[src/rtl/bram_seq_ctrl_if.sv]
// Bus bundle between bram_seq_ctrl and its surroundings: playback control,
// write requests from button/switch logic, the BRAM port and the display output.
//   slave  : the controller (drives wr_ack, mem_*, out_*, busy)
//   master : upstream logic plus BRAM (drives start/stop, wr_*, mem_r_data)
interface bram_seq_ctrl_if #(
  parameter int unsigned ADDR_W = 5,
  parameter int unsigned DATA_W = 4
);
  logic              start;
  logic              stop;
  logic              wr_req;
  logic [ADDR_W-1:0] wr_addr;
  logic [DATA_W-1:0] wr_data;
  logic              wr_ack;
  logic              mem_we;
  logic [ADDR_W-1:0] mem_addr;
  logic [DATA_W-1:0] mem_w_data;
  logic [DATA_W-1:0] mem_r_data;
  logic [DATA_W-1:0] out_data;
  logic              out_valid;
  logic [ADDR_W-1:0] out_addr;
  logic              busy;

  modport slave (
    input  start, stop, wr_req, wr_addr, wr_data, mem_r_data,
    output wr_ack, mem_we, mem_addr, mem_w_data, out_data, out_valid, out_addr, busy
  );

  modport master (
    output start, stop, wr_req, wr_addr, wr_data, mem_r_data,
    input  wr_ack, mem_we, mem_addr, mem_w_data, out_data, out_valid, out_addr, busy
  );
endinterface

[src/rtl/bram_seq_ctrl.sv]
// Sequential playback controller for a synchronous read-first BRAM. Plays
// addresses 0..LAST_ADDR in a loop, one word every TICK_DIV cycles, with a
// one-cycle out_valid strobe; single-word writes are slotted in between reads.
// Ports:
//   clk  : system clock, rising edge
//   rst  : asynchronous active-high reset
//   bus  : bram_seq_ctrl_if.slave
//          start/stop pulses, wr_req/wr_addr/wr_data -> wr_ack handshake,
//          mem_we/mem_addr/mem_w_data/mem_r_data BRAM port,
//          out_data/out_addr/out_valid playback output, busy status.
// TICK_DIV must be >= 3 (READ + CAPTURE + at least one WAIT cycle).
module bram_seq_ctrl #(
  parameter int unsigned ADDR_W    = 5,
  parameter int unsigned DATA_W    = 4,
  parameter int unsigned TICK_DIV  = 50000000,
  parameter int unsigned LAST_ADDR = 31
) (
  input logic            clk,
  input logic            rst,
  bram_seq_ctrl_if.slave bus
);

  localparam int unsigned       CntW    = $clog2(TICK_DIV);
  localparam logic [CntW-1:0]   CntLast = CntW'(TICK_DIV - 3);
  localparam logic [ADDR_W-1:0] PtrLast = ADDR_W'(LAST_ADDR);

  typedef enum logic [2:0] {StIdle, StRead, StCapture, StWait, StWrite} state_e;

  state_e            state_q;
  state_e            ret_q;
  logic [ADDR_W-1:0] ptr_q;
  logic [CntW-1:0]   cnt_q;
  logic              mem_we_q;
  logic [ADDR_W-1:0] mem_addr_q;
  logic [DATA_W-1:0] mem_w_data_q;
  logic [DATA_W-1:0] out_data_q;
  logic              out_valid_q;
  logic [ADDR_W-1:0] out_addr_q;
  logic              wr_ack_q;
  logic              busy_q;

  // No new write is taken while the previous one is being acknowledged.
  logic              wr_take;
  logic [ADDR_W-1:0] ptr_next;

  assign wr_take  = bus.wr_req & ~wr_ack_q;
  assign ptr_next = (ptr_q == PtrLast) ? '0 : ptr_q + 1'b1;

  always_ff @(posedge clk or posedge rst) begin
    if (rst) begin
      state_q      <= StIdle;
      ret_q        <= StIdle;
      ptr_q        <= '0;
      cnt_q        <= '0;
      mem_we_q     <= 1'b0;
      mem_addr_q   <= '0;
      mem_w_data_q <= '0;
      out_data_q   <= '0;
      out_valid_q  <= 1'b0;
      out_addr_q   <= '0;
      wr_ack_q     <= 1'b0;
      busy_q       <= 1'b0;
    end else begin
      out_valid_q <= 1'b0;
      wr_ack_q    <= 1'b0;
      mem_we_q    <= 1'b0;

      case (state_q)
        StIdle: begin
          if (wr_take) begin
            mem_we_q     <= 1'b1;
            mem_addr_q   <= bus.wr_addr;
            mem_w_data_q <= bus.wr_data;
            ret_q        <= StIdle;
            state_q      <= StWrite;
            busy_q       <= 1'b1;
          end else if (bus.start && !bus.stop) begin
            ptr_q      <= '0;
            mem_addr_q <= '0;
            state_q    <= StRead;
            busy_q     <= 1'b1;
          end
        end

        StRead: begin
          if (bus.stop) begin
            state_q <= StIdle;
            busy_q  <= 1'b0;
          end else begin
            state_q <= StCapture;
          end
        end

        StCapture: begin
          // A stop here drops the word the BRAM has just returned.
          if (bus.stop) begin
            state_q <= StIdle;
            busy_q  <= 1'b0;
          end else begin
            out_data_q  <= bus.mem_r_data;
            out_addr_q  <= ptr_q;
            out_valid_q <= 1'b1;
            ptr_q       <= ptr_next;
            cnt_q       <= '0;
            state_q     <= StWait;
          end
        end

        StWait: begin
          if (bus.stop) begin
            state_q <= StIdle;
            busy_q  <= 1'b0;
          end else if (wr_take) begin
            mem_we_q     <= 1'b1;
            mem_addr_q   <= bus.wr_addr;
            mem_w_data_q <= bus.wr_data;
            state_q      <= StWrite;
            // The accepting WAIT cycle still consumes its tick, so every write
            // stretches the period by exactly the one WRITE cycle. On terminal
            // count the deferred tick fires straight after the write.
            if (cnt_q == CntLast) begin
              ret_q <= StRead;
            end else begin
              ret_q <= StWait;
              cnt_q <= cnt_q + 1'b1;
            end
          end else if (cnt_q == CntLast) begin
            mem_addr_q <= ptr_q;
            state_q    <= StRead;
          end else begin
            cnt_q <= cnt_q + 1'b1;
          end
        end

        StWrite: begin
          wr_ack_q <= 1'b1;
          if (bus.stop || ret_q == StIdle) begin
            state_q <= StIdle;
            busy_q  <= 1'b0;
          end else begin
            state_q <= ret_q;
            if (ret_q == StRead) begin
              mem_addr_q <= ptr_q;
            end
          end
        end

        default: begin
          state_q <= StIdle;
          busy_q  <= 1'b0;
        end
      endcase
    end
  end

  assign bus.mem_we     = mem_we_q;
  assign bus.mem_addr   = mem_addr_q;
  assign bus.mem_w_data = mem_w_data_q;
  assign bus.out_data   = out_data_q;
  assign bus.out_valid  = out_valid_q;
  assign bus.out_addr   = out_addr_q;
  assign bus.wr_ack     = wr_ack_q;
  assign bus.busy       = busy_q;

endmodule

[src/flat_wrapper.sv]
// flat-port wrapper written by rule: the top's interface ports become plain ports
module bram_seq_ctrl_flat 
#(
  parameter int unsigned ADDR_W    = 5,
  parameter int unsigned DATA_W    = 4,
  parameter int unsigned TICK_DIV  = 50000000,
  parameter int unsigned LAST_ADDR = 31
)
  (clk, rst, bus_start, bus_stop, bus_wr_req, bus_wr_addr, bus_wr_data, bus_mem_r_data, bus_wr_ack, bus_mem_we, bus_mem_addr, bus_mem_w_data, bus_out_data, bus_out_valid, bus_out_addr, bus_busy);
  bram_seq_ctrl_if #(.ADDR_W(ADDR_W), .DATA_W(DATA_W)) bus_i ();
  input logic clk;
  input logic rst;
  input wire logic [$bits(bus_i.start)-1:0] bus_start;
  input wire logic [$bits(bus_i.stop)-1:0] bus_stop;
  input wire logic [$bits(bus_i.wr_req)-1:0] bus_wr_req;
  input wire logic [$bits(bus_i.wr_addr)-1:0] bus_wr_addr;
  input wire logic [$bits(bus_i.wr_data)-1:0] bus_wr_data;
  input wire logic [$bits(bus_i.mem_r_data)-1:0] bus_mem_r_data;
  output wire logic [$bits(bus_i.wr_ack)-1:0] bus_wr_ack;
  output wire logic [$bits(bus_i.mem_we)-1:0] bus_mem_we;
  output wire logic [$bits(bus_i.mem_addr)-1:0] bus_mem_addr;
  output wire logic [$bits(bus_i.mem_w_data)-1:0] bus_mem_w_data;
  output wire logic [$bits(bus_i.out_data)-1:0] bus_out_data;
  output wire logic [$bits(bus_i.out_valid)-1:0] bus_out_valid;
  output wire logic [$bits(bus_i.out_addr)-1:0] bus_out_addr;
  output wire logic [$bits(bus_i.busy)-1:0] bus_busy;
  assign bus_i.start = bus_start;
  assign bus_i.stop = bus_stop;
  assign bus_i.wr_req = bus_wr_req;
  assign bus_i.wr_addr = bus_wr_addr;
  assign bus_i.wr_data = bus_wr_data;
  assign bus_i.mem_r_data = bus_mem_r_data;
  assign bus_wr_ack = bus_i.wr_ack;
  assign bus_mem_we = bus_i.mem_we;
  assign bus_mem_addr = bus_i.mem_addr;
  assign bus_mem_w_data = bus_i.mem_w_data;
  assign bus_out_data = bus_i.out_data;
  assign bus_out_valid = bus_i.out_valid;
  assign bus_out_addr = bus_i.out_addr;
  assign bus_busy = bus_i.busy;
  bram_seq_ctrl #(.ADDR_W(ADDR_W), .DATA_W(DATA_W), .TICK_DIV(TICK_DIV), .LAST_ADDR(LAST_ADDR)) u_core (.clk(clk), .rst(rst), .bus(bus_i));
endmodule
[config.mk]
export PLATFORM = asap7
export DESIGN_NAME = bram_seq_ctrl_flat
export DESIGN_NICKNAME = d
export VERILOG_FILES = /design/src/rtl/bram_seq_ctrl_if.sv /design/src/rtl/bram_seq_ctrl.sv /design/src/flat_wrapper.sv
export SDC_FILE = /design/constraint.sdc
export NUM_CORES = 1
export LEC_CHECK = 0
export BUFFER_PORTS_ARGS = -buffer_cell BUFx3_ASAP7_75t_R
export CAP_MARGIN = 20
export CORE_UTILIZATION = 54
export CORNER = WC
export CTS_CLUSTER_DIAMETER = 50
export DETAILED_ROUTE_END_ITERATION = 12
export PLACE_DENSITY = 0.9
export RECOVER_POWER = 50
export REMOVE_ABC_BUFFERS = 1
export SYNTH_ARGS = -nofsm -noshare
export SYNTH_HDL_FRONTEND = slang
export SYNTH_SLANG_ARGS = --single-unit
[constraint.sdc]
# times in ps, capacitances in fF
create_clock -name clk -period 590 [get_ports clk]
set_clock_uncertainty 20 [all_clocks]
set_input_delay 118 -clock clk [delete_from_list [all_inputs] [get_ports clk]]
set_output_delay 118 -clock clk [all_outputs]
set_load 1 [all_outputs]
### Word level (Yosys, flattened, before mapping)

Index checks and enable logic that the tools add are counted.
Widths: inputs -> output; s select.

* flip-flop bits (word level): 59
* bits of input ports: 18
* output and inout bits: 22
* logic and storage cells: 100

* add/subtract/negate cells: 2
* eq/ne operators: 21
* muxes and demuxes: 44
* bitwise logic cells: 3
* reduce and logical (&&, ||, !) cells: 18

Operators by type and width (number)
* $mux 26: 3
* $pmux 26 s2: 1
* $mux 5: 10
* $mux 3: 9
* $add 26x1->26 const B: 1
* $eq 26x26->1 const B: 1
* $pmux 3 s5: 1
* $pmux 5 s3: 1
* $ne 2x1->1 const B: 6
* $reduce_and 4->1: 3
* $ne 2x2->1 const B: 5
* $pmux 5 s2: 1
* $mux 1: 9
* $mux 4: 2
* $pmux 4 s2: 1
* $eq 3x1->1 const B: 2
* $eq 3x2->1 const B: 2
* $logic_not 3->1: 2
* $mux 2: 3
* $ne 3x1->1 const B: 2
* $pmux 3 s2: 1
* $reduce_and 2->1: 3
* $reduce_and 6->1: 1
* $reduce_bool 2->1: 3
* 14 further kinds: 15

### Logic depth before layout (Yosys ltp)

Gate-level depths: netlist of run 1.

* depth in word-level cells: 5
* depth in mapped cells: 9
* mapped depth without buffers: 7

### Worst setup path after synthesis of run 1

No wires, ideal clock.

* path type: register -> register
* from: reg u_core.cnt_q[2]
* to: reg u_core.cnt_q[25]
* library setup time: 10.9 ps
* data arrival time: 550.2 ps
* required time: 559.1 ps
* path slack: 8.9 ps
* cell stages (with the launch flop): 10
* buffers on the path: 3
* clock period less this slack: 581.1 ps
* path through: DFFASRHQNx1 OR5x1 BUFx3 OR5x1 OR4x1 BUFx6f OA21x2 OR3x1 AO32x1 BUFx3

* word-level cells in the longest chain between the ends: 4
* elaborated cells on any way between the ends: 7
* those cells by class: add/sub: 1; eq/ne: 2; mux: 3; reduce/logical: 1

RTL lines
* start: declaration: RTL line bram_seq_ctrl.sv:32 `logic [CntW-1:0] cnt_q;`
* start signal: assignment: RTL line bram_seq_ctrl.sv:125 `cnt_q <= cnt_q + 1'b1;`
* start signal: assignment: RTL line bram_seq_ctrl.sv:131 `cnt_q <= cnt_q + 1'b1;`
* $add 26x1->26: RTL line bram_seq_ctrl.sv:125, bram_seq_ctrl.sv:131
* $mux 26: RTL line bram_seq_ctrl.sv:121, bram_seq_ctrl.sv:127
* $mux 26: RTL line bram_seq_ctrl.sv:110 `if (bus.stop) begin`
* $pmux 26 s2: RTL line bram_seq_ctrl.sv:68 `case (state_q)`

Several ways; a longest one is shown, not always the timed one. The select of a mux whose other input is x is not followed.
A chain may end at the register's enable or synchronous reset.

### Worst setup path in the final report of run 1

* from: reg u_core.cnt_q[10]
* to: reg u_core.cnt_q[21]

The elaborated chain is that of the path after synthesis.

==> summary by stage, run 1 <==
Place
The final weighted congestion of routability-driven global placement is 0.560. The post-placement cell count is 544. Buffers placed on the I/O ports in this run total 39. The placed wire-length estimate is 712 um.

Clock network
The clock latency at the later pin of the worst-skew pair is 96 ps. The maximum buffer depth of the clock tree is 2. The number of sinks handled by clock tree synthesis is 58. The clock edge transition at the registers on the reported setup and hold paths is 47 ps.

Once the clock tree was built, the setup fixing pass inserted 0 buffers. TritonCTS built the clock tree. The post-cts resize count is 0. The clock tree root driver cell is BUFx2_ASAP7_75t_R. Buffers inserted to repair hold after CTS numbered 0.

CTS built an H-tree with a depth of 3. Buffers inserted during clock tree synthesis total 9.

Synthesis
Averaged over all synthesized cells, the footprint is 0.134 sq um. The fraction of the yosys area taken by sequential cells is 43.1%. Sorting the synthesized cells by area gives the leading types as DFFASRHQNx1_ASAP7_75t_R, INVx1_ASAP7_75t_R, OA21x2_ASAP7_75t_R, OR3x1_ASAP7_75t_R, AND3x1_ASAP7_75t_R.

In this run the biggest area consumer among cell types represents 43.1% of the synthesized area. After synthesis, the largest family of logic cells by area is simple AND/OR/NAND/NOR gates. The post-synthesis instance area is 51.0 sq um.

The number of different library cells used by synthesis comes to 33. The yosys synthesis warning count is 1. The cell count after synthesis came out at 381. The post-synthesis adder-cell area fraction is 0%. The most frequent cell after synthesis is INVx1_ASAP7_75t_R. The biggest area contributor in the post-synthesis netlist is DFFASRHQNx1_ASAP7_75t_R. Sorting the synthesized cells by how often they occur yields INVx1_ASAP7_75t_R, DFFASRHQNx1_ASAP7_75t_R, OA21x2_ASAP7_75t_R, OR3x1_ASAP7_75t_R, AND3x1_ASAP7_75t_R. The synthesized netlist devotes 20.8% of its cell area to compound gates. The async set-or-reset flop fraction in the synthesized netlist is 100%.

The flop and latch count out of synthesis is 58. The area fraction in and, or, nand and nor cells after synthesis is 25.8%. The xor/xnor cell area share of the yosys netlist is 0.628%.

The most common flop cell mapped by yosys is DFFASRHQNx1_ASAP7_75t_R.

Layout
The synthesis-to-finish area growth is 18.1%. Counting the fill cells in the layout gives 441. After the last flow step, the layout net total stands at 503. The number of cells in the finished layout apart from fillers is 560. The final core area utilization is 66.0%. The layout cell share with drive strength beyond 1 is 31.4%.

The antenna cell count is 0.

STA
Based on the critical path, the design can be clocked at up to 1740 MHz. The final cycle utilization of the critical path is 97.2%. The slew at the pin closest to its max-slew limit is 757 ps. The sum of negative setup slack is 0 ps.

The number of max-slew violations in the final report came to 59. The number of hold-slack violations in the final timing report was 0. Setup violations remaining at the end of the flow were counted as 0. The tightest hold path in the finished design has a slack of 16.5 ps. Headroom to the max-slew limit came out at -137%. The time the worst path needs with I/O delays and setup is 573 ps. Setup repair after global routing left no endpoint under its margin.

Detailed routing
For this block, wires on M2 add up to 328 um. After detailed routing, no signal wire sits above M5. In the detailed route, the total length drawn on M4 is 112 um.

In the detailed route, the total length drawn on M3 is 502 um. After detailed routing, the average wire length per cell comes to 1.75 um. The number of routed nets with antenna violations is 0. The number of vias per cell is 6.97.

The detailed router finished its first iteration with 121 violations. The pre-antenna-repair detailed-routing pass consisted of 4 iterations. After detailed routing, the number of remaining DRC violations is 0. After detailed routing, the total wire length is 981 um. The number of vias after detailed routing is 3,904.

Run status
The final reports fail on capacitance limit, slew limit. The flow ran to the end, but the final reports show violations.

Critical path
The data arrival at the endpoint of the critical path is 619 ps. The maximum fanout along the worst path is 8. The master of the slowest instance on the critical path is DFFASRHQNx1_ASAP7_75t_R. The worst path buffer plus inverter count is 1.

The type of the worst setup path is flip-flop to flip-flop. Walking the worst path, the cells encountered are OR4x1 > OR5x1 > OR4x1 > INVx1 > AND5x1 > OR3x1. STA classifies the critical path startpoint as a flip-flop. The gate family responsible for the most delay along the worst path is simple AND/OR/NAND/NOR gates.

Among the stages of the critical path, the cell type that occurs most often is OR4x1_ASAP7_75t_R. The maximum cell stage delay along the critical path is 118 ps. The capturing element type of the critical path is a flip-flop. The required time of the critical path is 636 ps.

Die
The height of the die is 11.7 um. From left edge to right edge, the die measures 11.7 um. 40 I/O pins were placed. The initial core utilization is 55.9%. The initialized floorplan defines 35 standard-cell rows. The floorplan core area is 91.3 sq um. The die footprint is 137 sq um.

Pwr
IR analysis of the VDD net gives a maximum drop of 2.70 mV. Summed over all cells, the static leakage comes to 606 nW. The overall power is 0.358 mW.

The total power divided by cell area is 5930 nW/um^2.

Job
Across the run, the number of max-cap violations was 1.

Hold path
The path type of the worst min-delay path is primary input to flip-flop.

Global route
Entering global routing, the biggest net connects 59 pins. The wire length of the first global-routing pass is 1.61 mm. The remaining global-route overflow is 0.

The combined global-route utilization of all metal layers is 8.98%. The via count of the first global-routing pass was 3,558.
## layout by cell type, fill, tap and decap left out
| cell | n |
|---|---|
| AND3x1_ASAP7_75t_R | 21 |
| OA211x2_ASAP7_75t_R | 3 |
| AO32x1_ASAP7_75t_R | 6 |
| AOI21x1_ASAP7_75t_R | 5 |
| OA31x2_ASAP7_75t_R | 1 |
| INVx1_ASAP7_75t_R | 71 |
| DFFASRHQNx1_ASAP7_75t_R | 58 |
| NOR2x1_ASAP7_75t_R | 10 |
| INVx4_ASAP7_75t_R | 2 |
| NAND3x1_ASAP7_75t_R | 1 |
| XNOR2x2_ASAP7_75t_R | 1 |
| BUFx2_ASAP7_75t_R | 36 |
| OAI21x1_ASAP7_75t_R | 2 |
| OR3x1_ASAP7_75t_R | 25 |
| NOR3x1_ASAP7_75t_R | 2 |
| AO211x2_ASAP7_75t_R | 6 |
| NAND2x1_ASAP7_75t_R | 15 |
| AO31x2_ASAP7_75t_R | 1 |
| OR4x1_ASAP7_75t_R | 16 |
| AND5x1_ASAP7_75t_R | 6 |
| AOI211x1_ASAP7_75t_R | 4 |
| BUFx8_ASAP7_75t_R | 1 |
| TIEHIx1_ASAP7_75t_R | 58 |
| AOI22x1_ASAP7_75t_R | 2 |
| OR2x2_ASAP7_75t_R | 15 |
| OA22x2_ASAP7_75t_R | 9 |
| XOR2x2_ASAP7_75t_R | 1 |
| BUFx3_ASAP7_75t_R | 33 |
| AO21x1_ASAP7_75t_R | 16 |
| OAI22x1_ASAP7_75t_R | 1 |
| OR5x1_ASAP7_75t_R | 3 |
| OA21x2_ASAP7_75t_R | 30 |
| AND2x2_ASAP7_75t_R | 12 |
| AND4x1_ASAP7_75t_R | 14 |
| BUFx10_ASAP7_75t_R | 3 |
## final timing paths
check / cells after the start / startpoint / end / slack, ps
max: 6 / u_core.cnt_q[10] / u_core.cnt_q[21] / 17
min: 2 / bus_stop / u_core.state_q[1] / 17
max reg2reg: 6 / u_core.cnt_q[10] / u_core.cnt_q[21] / 17
min reg2reg: 1 / u_core.bus.out_addr[0] / u_core.bus.out_addr[0] / 65
max in group asynchronous: 2 / rst / u_core.state_q[0] / 204
min in group asynchronous: 2 / rst / u_core.bus.out_data[2] / 210
## routing by layer
metal,vias up,GRT usage [%]
M1,1462,-
M2,2103,20.1
M3,299,18.3
M4,40,2.23
M5,0,3.35
M6,0,0
M7,-,0
## through the flow
step,setup WS (ps),area [sq um]
floorplan,21.5,51.7
global placement,47.2,58.7
detailed placement,34.4,58.7
CTS,25.4,60.4
global route,11.2,60.3
finish,16.6,60.3
## layout make-up
class	count	area [sq um]	share of cell area, %
flip-flops and latches	58	22.0	36.5
multi-input cells	228	24.1	40.0
clock buffers	14	1.52	2.52
inverters	71	3.11	5.15
repair buffers	59	4.78	7.94
clock inverters	2	0.175	0.290
tie cells	58	2.54	4.21
well taps	70	2.04	3.39
## sequential cells by signal, indices dropped and copies added (netlist names)
register / count
u_core.bus.busy: 1
u_core.bus.mem_addr: 5
u_core.bus.mem_w_data: 4
u_core.bus.mem_we: 1
u_core.bus.out_addr: 5
u_core.bus.out_data: 4
u_core.bus.out_valid: 1
u_core.bus.wr_ack: 1
u_core.cnt_q: 26
u_core.ptr_q: 5
u_core.ret_q: 2
u_core.state_q: 3
## power by group
group | total, mW | switching (mW) | internal [mW]
Clock | 0.0694 | 0.0338 | 0.0356
Sequential | 0.125 | 0.0146 | 0.111
Combinational | 0.163 | 0.0787 | 0.0837
Total | 0.358 | 0.127 | 0.230
## cells by family (layout without fill, tap and decap cells)
| kind of cell | count (synthesis) | after routing |
|---|---|---|
| AO/OA/AOI/OAI | 86 | 86 |
| XOR/XNOR | 2 | 2 |
| buffers and inverters | 94 | 146 |
| flip-flops | 58 | 58 |
| other | 1 | 58 |
| AND/OR/NAND/NOR | 140 | 140 |
Power figures use the tool's default switching activity.
==> run 2, diff against run 1 <==
- CORE_UTILIZATION: 54 -> 60
- PLACE_DENSITY: 0.9 -> 0.93
- clock period: 590 -> 640 ps (I/O delays scaled with it)
==> run 2 against run 1 <==
Against the previous run: the flow still finishes with violations (capacitance limit, slew limit); cell count is 2.1% lower; flip-flop and latch count stayed put; hold slack better by 8.5 ps; core utilization is 7.0 points higher; global-route usage is 0.89 points higher; maximum frequency is 1.5% lower; die area is 8.3% lower; count of clock-buffer cells in the layout stayed put.
==> summary by stage, run 2 (synthesis results as in run 1) <==
Pwr
The power spent charging and discharging nets is 0.117 mW (-8.2%). The relative contribution of combinational cells to total power is 44.5% (-1.0 points). The overall power was 0.331 mW (-7.4%). The sequential power share is 35.5% (+0.5 points). The leakage power summed over all cells is 599 nW (-1.2%). The portion of total power attributed to the clock network is 20.1% (+0.7 points).

The maximum VDD drop is 2.44 mV (-9.7%). The internal power is 0.214 mW (-6.9%). The total power divided by cell area is 5550 nW/um^2 (-6.5%).

The switching power share of the total is 35.2% (-0.31 points).

Critical path
The most used cell along the critical path is OR5x1_ASAP7_75t_R. The worst reg-to-reg path cell count is 6 (unchanged). The required time of the critical path came to 685 ps (+49 ps). The data arrival at the endpoint of the critical path is 627 ps (+7 ps). The critical path goes through OR5x1 > OR5x1 > OR4x1 > INVx1 > AND5x1 > OR3x1. The critical path is of the flip-flop to flip-flop type.

The maximum fanout along the worst path is 8 (unchanged). The maximum cell stage delay along the critical path is 129 ps (+11 ps). The kind of launch point of the worst setup path is a flip-flop.

The master of the slowest instance on the critical path is DFFASRHQNx1_ASAP7_75t_R. The capturing element type of the critical path is a flip-flop.

STA
The time the worst path needs with I/O delays and setup is 582 ps (+8.61 ps). Setup repair after global routing left no endpoint under its margin. The number of max-slew violations in the final report is 59 (unchanged). The worst-case setup margin in the final layout is 58.0 ps (+41.4 ps). The sum of negative setup slack is 0 ps (unchanged).

The slew at the pin closest to its max-slew limit is 753 ps (-4.18 ps). The highest achievable clock rate is 1720 MHz (-1.5%). The worst slew margin relative to its limit is -135% (+1.3 points). The number of hold-slack violations in the final timing report is 0 (unchanged). The count of final setup violators is 0 (unchanged). The minimum hold slack came to 25.0 ps (+8.47 ps). The final cycle utilization of the critical path is 90.9% (-6.2 points).

Clock network
The number of sinks handled by clock tree synthesis came to 58 (unchanged). The clock latency at the later pin of the worst-skew pair is 97 ps (about the same). The post-cts resize count is 0 (unchanged). The maximum buffer depth of the clock tree is 2 (unchanged). The number of CTS-inserted buffers came to 9 (unchanged). The count of buffers added by post-CTS timing repair for setup is 0 (unchanged). The clock edge transition at the registers on the reported setup and hold paths came to 47 ps (about the same). The count of hold buffers inserted by post-cts repair is 0 (unchanged). The clock tree root driver cell is BUFx2_ASAP7_75t_R.

The number of H-tree levels is 3 (unchanged). TritonCTS built the clock tree.

Die
The floorplan core area is 81.8 sq um (-10%). The initial core utilization is 62.4% (+6.5 points). The die footprint is 126 sq um (-8.3%).

The height of the die is 11.2 um (-4.3%). The die span in x is 11.2 um (-4.3%). The count of pins on the block boundary is 40 (unchanged).

The number of placement rows is 33 (-5.7%).

Detailed routing
The number of vias per cell was 6.98 (+0.17%). The detailed-route wire length per cell is 1.77 um (+0.84%). The number of vias after detailed routing is 3,827 (-2.0%). The number of iterations in the first detailed-routing pass was 6 (+2).

The number of remaining DRC errors is 0 (unchanged). The final routed wirelength across all metal layers was 968 um (-1.3%). The first-iteration detailed-routing DRC count is 114 (-5.8%). The number of routed nets with antenna violations was 0 (unchanged).

Global route
The combined global-route utilization of all metal layers is 9.87% (+0.89 points). The via count of the first global-routing pass came to 3,571 (+0.37%). The wire length of the first global-routing pass was 1.61 mm (+0.19%). The remaining global-route overflow came to 0 (unchanged).

The largest net degree at the start of global routing is 59 (unchanged).

Place
The placed wire-length estimate is 700 um (-1.7%). The standard cell area after detailed placement is 58.1 sq um (-1.1%). The setup slack after placement is 73.7 ps (+39.3 ps).

The final weighted congestion of routability-driven global placement was 0.583 (+4.2%). The number of port buffers is 39 (unchanged).

Layout
The library cell used most frequently in the layout, excluding fill and tap cells, is INVx1_ASAP7_75t_R. The antenna cell count is 0 (unchanged). The total area of multi-input combinational cells was 24.1 sq um (unchanged).

The synthesis-to-finish area growth is 16.9%. The register with the most flip-flops in the final layout is u_core.cnt_q. The layout cell share with drive strength beyond 1 is 30.3% (-1.1 points). In the layout the commonest cells are INVx1_ASAP7_75t_R, DFFASRHQNx1_ASAP7_75t_R, TIEHIx1_ASAP7_75t_R, BUFx3_ASAP7_75t_R, OA21x2_ASAP7_75t_R. The number of nets in the finished design was 495 (-1.6%). The number of filler instances in the final layout is 373 (-15%).

The flip-flop count of the largest register after layout is 26 (unchanged). The final standard cell area without fillers came to 59.7 sq um (-0.94%). The combined flip-flop and latch cell area is 22.0 sq um (unchanged).

Run status
The checks that failed: capacitance limit, slew limit. The flow ran to the end, but the final reports show violations.

Hold path
The path type of the worst min-delay path is primary input to flip-flop. The count of cells along the worst hold path came to 2 (unchanged).

Job
The max capacitance violation total is 1 (unchanged).
[run 2: path summary, 6_finish.rpt]
path / start / slack (ps) / to
setup / recovery: u_core.cnt_q[2] / 58 / u_core.cnt_q[21]
hold / removal: bus_stop / 25 / u_core.state_q[1]
setup reg to reg: u_core.cnt_q[2] / 58 / u_core.cnt_q[21]
hold reg to reg: u_core.bus.out_addr[0] / 67 / u_core.bus.out_addr[0]
max in group asynchronous: rst / 249 / u_core.bus.mem_w_data[2]
min in group asynchronous: rst / 223 / u_core.cnt_q[22]
[run 2: area by class of cell]
cell class	count	area share [%]
Inverter	71	5.20
Clock buffer	14	2.71
Timing Repair Buffer	51	7.11
Sequential cell	58	36.8
Clock inverter	2	0.269
Multi-Input combinational cell	228	40.4
Tie cell	58	4.25
Tap cell	66	3.22
[run 2: layer usage]
layer / track usage, % / vias up / routed length (um)
M7: 0 / - / 0
M5: 3.59 / 0 / 32
M1: - / 1446 / -
M2: 22.3 / 2057 / 333
M6: 0 / 0 / 0
M3: 20.3 / 290 / 498
M4: 2.16 / 34 / 103
[run 2: worst max-delay path, delay by kind of cell, from the launching register on]
family | cells | cell delay (ps)
DFF | 1 | 129
and+or+nand+nor | 5 | 361
buffers and inverters | 1 | 40
[run 2: metrics by stage]
step | util, % | std cells
after floorplan | - | 415
after global placement | 71.0 | 532
after detailed placement | 71.0 | 532
after CTS | 73.2 | 548
after global routing | 73.0 | 548
final | 73.0 | 548
[run 2: power groups by stage]
stage | sequential [mW] | combinational [mW] | clock [mW]
final | 0.117 | 0.147 | 0.0665
after global routing | 0.119 | 0.155 | 0.0700
after CTS | 0.117 | 0.149 | 0.0667
after detailed placement | 0.119 | 0.149 | 0
after global placement | 0.119 | 0.146 | 0
after floorplan | 0.120 | 0.106 | 0
==> run 3, diff against run 2 <==
- clock period: 640 -> 578 ps (I/O delays scaled with it)
==> run 3 against run 2 <==
Against the previous run: count of clock-buffer cells in the layout shrank 1; setup slack got worse by 52 ps; routed wire length is 2.3% higher; critical endpoint unchanged; flip-flop and latch count unchanged; clock power shrank 2%; the flow still finishes with violations (capacitance limit, slew limit); cell count up 2.4%; combinational power grew 14%; critical path depth stayed put; hold slack got worse by 13 ps; core utilization rose by 0.91 points.
==> summary by stage, run 3 (synthesis results as in run 1) <==
Die
The count of pins on the block boundary is 40 (unchanged). The height of the die is 11.2 um (unchanged). The initial core utilization is 62.4% (unchanged). The die span in x came to 11.2 um (unchanged). The floorplan core area came to 81.8 sq um (unchanged). The number of placement rows is 33 (unchanged). The die footprint was 126 sq um (unchanged).

Critical path
The data arrival at the endpoint of the critical path was 616 ps (-11 ps). The master of the slowest instance on the critical path is DFFASRHQNx1_ASAP7_75t_R. The capturing element type of the critical path is a flip-flop. Walking the worst path, the cells encountered are OR4x1 > OR5x1 > OR4x1 > INVx1 > AND5x1 > OR3x1. The maximum cell stage delay along the critical path is 118 ps (-11 ps). The cell that appears most often on the critical path is OR4x1_ASAP7_75t_R. The maximum fanout along the worst path is 8 (unchanged). The type of the worst setup path is flip-flop to flip-flop. STA classifies the critical path startpoint as a flip-flop.

The required time of the critical path came to 622 ps (-63 ps).

Detailed routing
The number of remaining DRC errors is 0 (unchanged). The detailed-route wire length per cell is 1.76 um (about the same). The M3 wirelength from detailed routing is 501 um (+0.60%). The M4 wire length is 123 um (+19%). The final routed wirelength across all metal layers is 990 um (+2.3%). The number of vias after detailed routing is 3,983 (+4.1%). The number of routed nets with antenna violations is 0 (unchanged).

The number of iterations in the first detailed-routing pass was 4 (-2). The number of vias per cell is 7.10 (+1.7%). The wire length on M2 is 335 um (+0.60%).

The first-iteration detailed-routing DRC count is 147 (+29%).

STA
The final cycle utilization of the critical path is 98.9% (+7.9 points). The highest achievable clock rate was 1750 MHz (+1.8%). The worst slew margin relative to its limit is -120% (+16 points). The number of max-slew violations in the final report is 55 (-6.8%). The sum of negative setup slack is 0 ps (unchanged). The time the worst path needs with I/O delays and setup is 572 ps (-10.5 ps). The slew at the pin closest to its max-slew limit is 703 ps (-50.0 ps).

The count of final setup violators is 0 (unchanged). The number of hold-slack violations in the final timing report is 0 (unchanged). Setup repair after global routing left no endpoint under its margin.

Clock network
The number of CTS-inserted buffers came to 9 (unchanged). The count of buffers added by post-CTS timing repair for setup is 0 (unchanged). The count of hold buffers inserted by post-cts repair is 0 (unchanged). The clock edge transition at the registers on the reported setup and hold paths was 51 ps (+4 ps). The post-cts resize count is 0 (unchanged).

The cell sitting at the root of the clock tree is a BUFx2_ASAP7_75t_R. The TritonCTS clock tree is done. The maximum buffer depth of the clock tree is 2 (unchanged).

The number of H-tree levels came to 3 (unchanged). The number of sinks handled by clock tree synthesis is 58 (unchanged). The clock latency at the later pin of the worst-skew pair is 94 ps (-2 ps).

Pwr
The sequential power share came to 35.4% (about the same). The maximum VDD drop is 2.32 mV (-5.1%). The leakage power summed over all cells came to 613 nW (+2.3%). The power spent charging and discharging nets came to 0.129 mW (+11%). The internal power was 0.230 mW (+7.7%). The switching power share of the total is 35.9% (+0.68 points). The portion of total power attributed to the clock network is 18.0% (-2.1 points).

The total power divided by cell area is 5960 nW/um^2 (+7.4%). The relative contribution of combinational cells to total power was 46.6% (+2.1 points).

Layout
The layout cell share with drive strength beyond 1 was 32.1% (+1.8 points). The number of filler instances in the final layout was 389 (+4.3%). The flip-flop count of the largest register after layout is 26 (unchanged). The final core area utilization is 73.9% (+0.91 points). The number of nets in the finished design came to 508 (+2.6%). In the layout the commonest cells are INVx1_ASAP7_75t_R, DFFASRHQNx1_ASAP7_75t_R, TIEHIx1_ASAP7_75t_R, BUFx2_ASAP7_75t_R, BUFx3_ASAP7_75t_R. The final standard cell area without fillers is 60.4 sq um (+1.2%).

The antenna cell count was 0 (unchanged). Leaving out fill and tap cells, the most frequent cell in the layout is INVx1_ASAP7_75t_R. The number of cells in the finished layout apart from fillers came to 561 (+2.4%). Relative to the synthesized area, the layout overhead comes to 18.4%. The register with the most flip-flops is u_core.cnt_q.

Global route
The combined global-route utilization of all metal layers was 9.95% (+0.076 points). The wire length of the first global-routing pass was 1.64 mm (+1.9%). The remaining global-route overflow came to 0 (unchanged). The largest net degree at the start of global routing was 55 (-6.8%). The via count of the first global-routing pass is 3,664 (+2.6%).

Place
The final weighted congestion of routability-driven global placement is 0.581 (-0.29%). The standard cell area after detailed placement is 59.0 sq um (+1.7%). The placed wire-length estimate is 734 um (+4.9%).

The number of port buffers is 39 (unchanged). The post-placement cell count is 545 (+2.4%).

Job
The max capacitance violation total is 1 (unchanged).

Hold path
The path type of the worst min-delay path is primary input to flip-flop.

Run status
The final reports fail on capacitance limit, slew limit. The flow ran to the end, but the final reports show violations.
run 3: cell types whose count changed in the layout (fill, tap and decap cells not counted), sizes merged:
cell	previous run	this run
BUF	65	77
INV	73	74
run 3: path summary, 6_finish.rpt:
check / to / cells after the start / slack, ps / startpoint
min in group asynchronous: u_core.cnt_q[24] / 2 / 198 / rst
setup / recovery: u_core.cnt_q[21] / 6 / 6 / u_core.cnt_q[10]
hold / removal: u_core.state_q[1] / 2 / 12 / bus_stop
max in group asynchronous: u_core.cnt_q[3] / 3 / 94 / rst
setup reg to reg: u_core.cnt_q[21] / 6 / 6 / u_core.cnt_q[10]
hold reg to reg: u_core.bus.out_addr[0] / 1 / 62 / u_core.bus.out_addr[0]
run 3: power by group through the flow:
| stage | combinational [mW] | clock, mW | sequential (mW) |
|---|---|---|---|
| after floorplan | 0.118 | 0 | 0.133 |
| after global placement | 0.166 | 0 | 0.129 |
| after detailed placement | 0.169 | 0 | 0.130 |
| after CTS | 0.170 | 0.0653 | 0.127 |
| after global routing | 0.177 | 0.0685 | 0.129 |
| final | 0.168 | 0.0650 | 0.127 |
run 3: routing by layer:
metal	global-route usage (%)	share of wire, %
M7	0	0
M6	0	0
M5	3.18	3.0
M4	2.23	12
M3	20.4	51
M2	22.9	34
run 3: area by class of cell:
class	count	area [sq um]	area share (%)
Tap cell	66	1.92	3.18
Clock buffer	13	1.31	2.17
Multi-Input combinational cell	228	24.1	39.9
Timing Repair Buffer	64	5.22	8.64
Clock inverter	3	0.233	0.386
Tie cell	58	2.54	4.20
Inverter	71	3.11	5.14
Sequential cell	58	22.0	36.4
run 3: worst max-delay path, delay by kind of cell, from the launching register on:
family                 cells  cell delay (ps)
and+or+nand+nor            5              363
DFF                        1              118
buffers and inverters      1               42
run 3: stage by stage:
stage	power, mW	setup WS (ps)	hold WS (ps)
CTS	0.362	12.1	13.1
global placement	0.295	32.3	63.8
detailed placement	0.298	21.6	64.4
floorplan	0.251	9.47	60.7
finish	0.360	6.46	12.3
global route	0.374	1.86	7.51
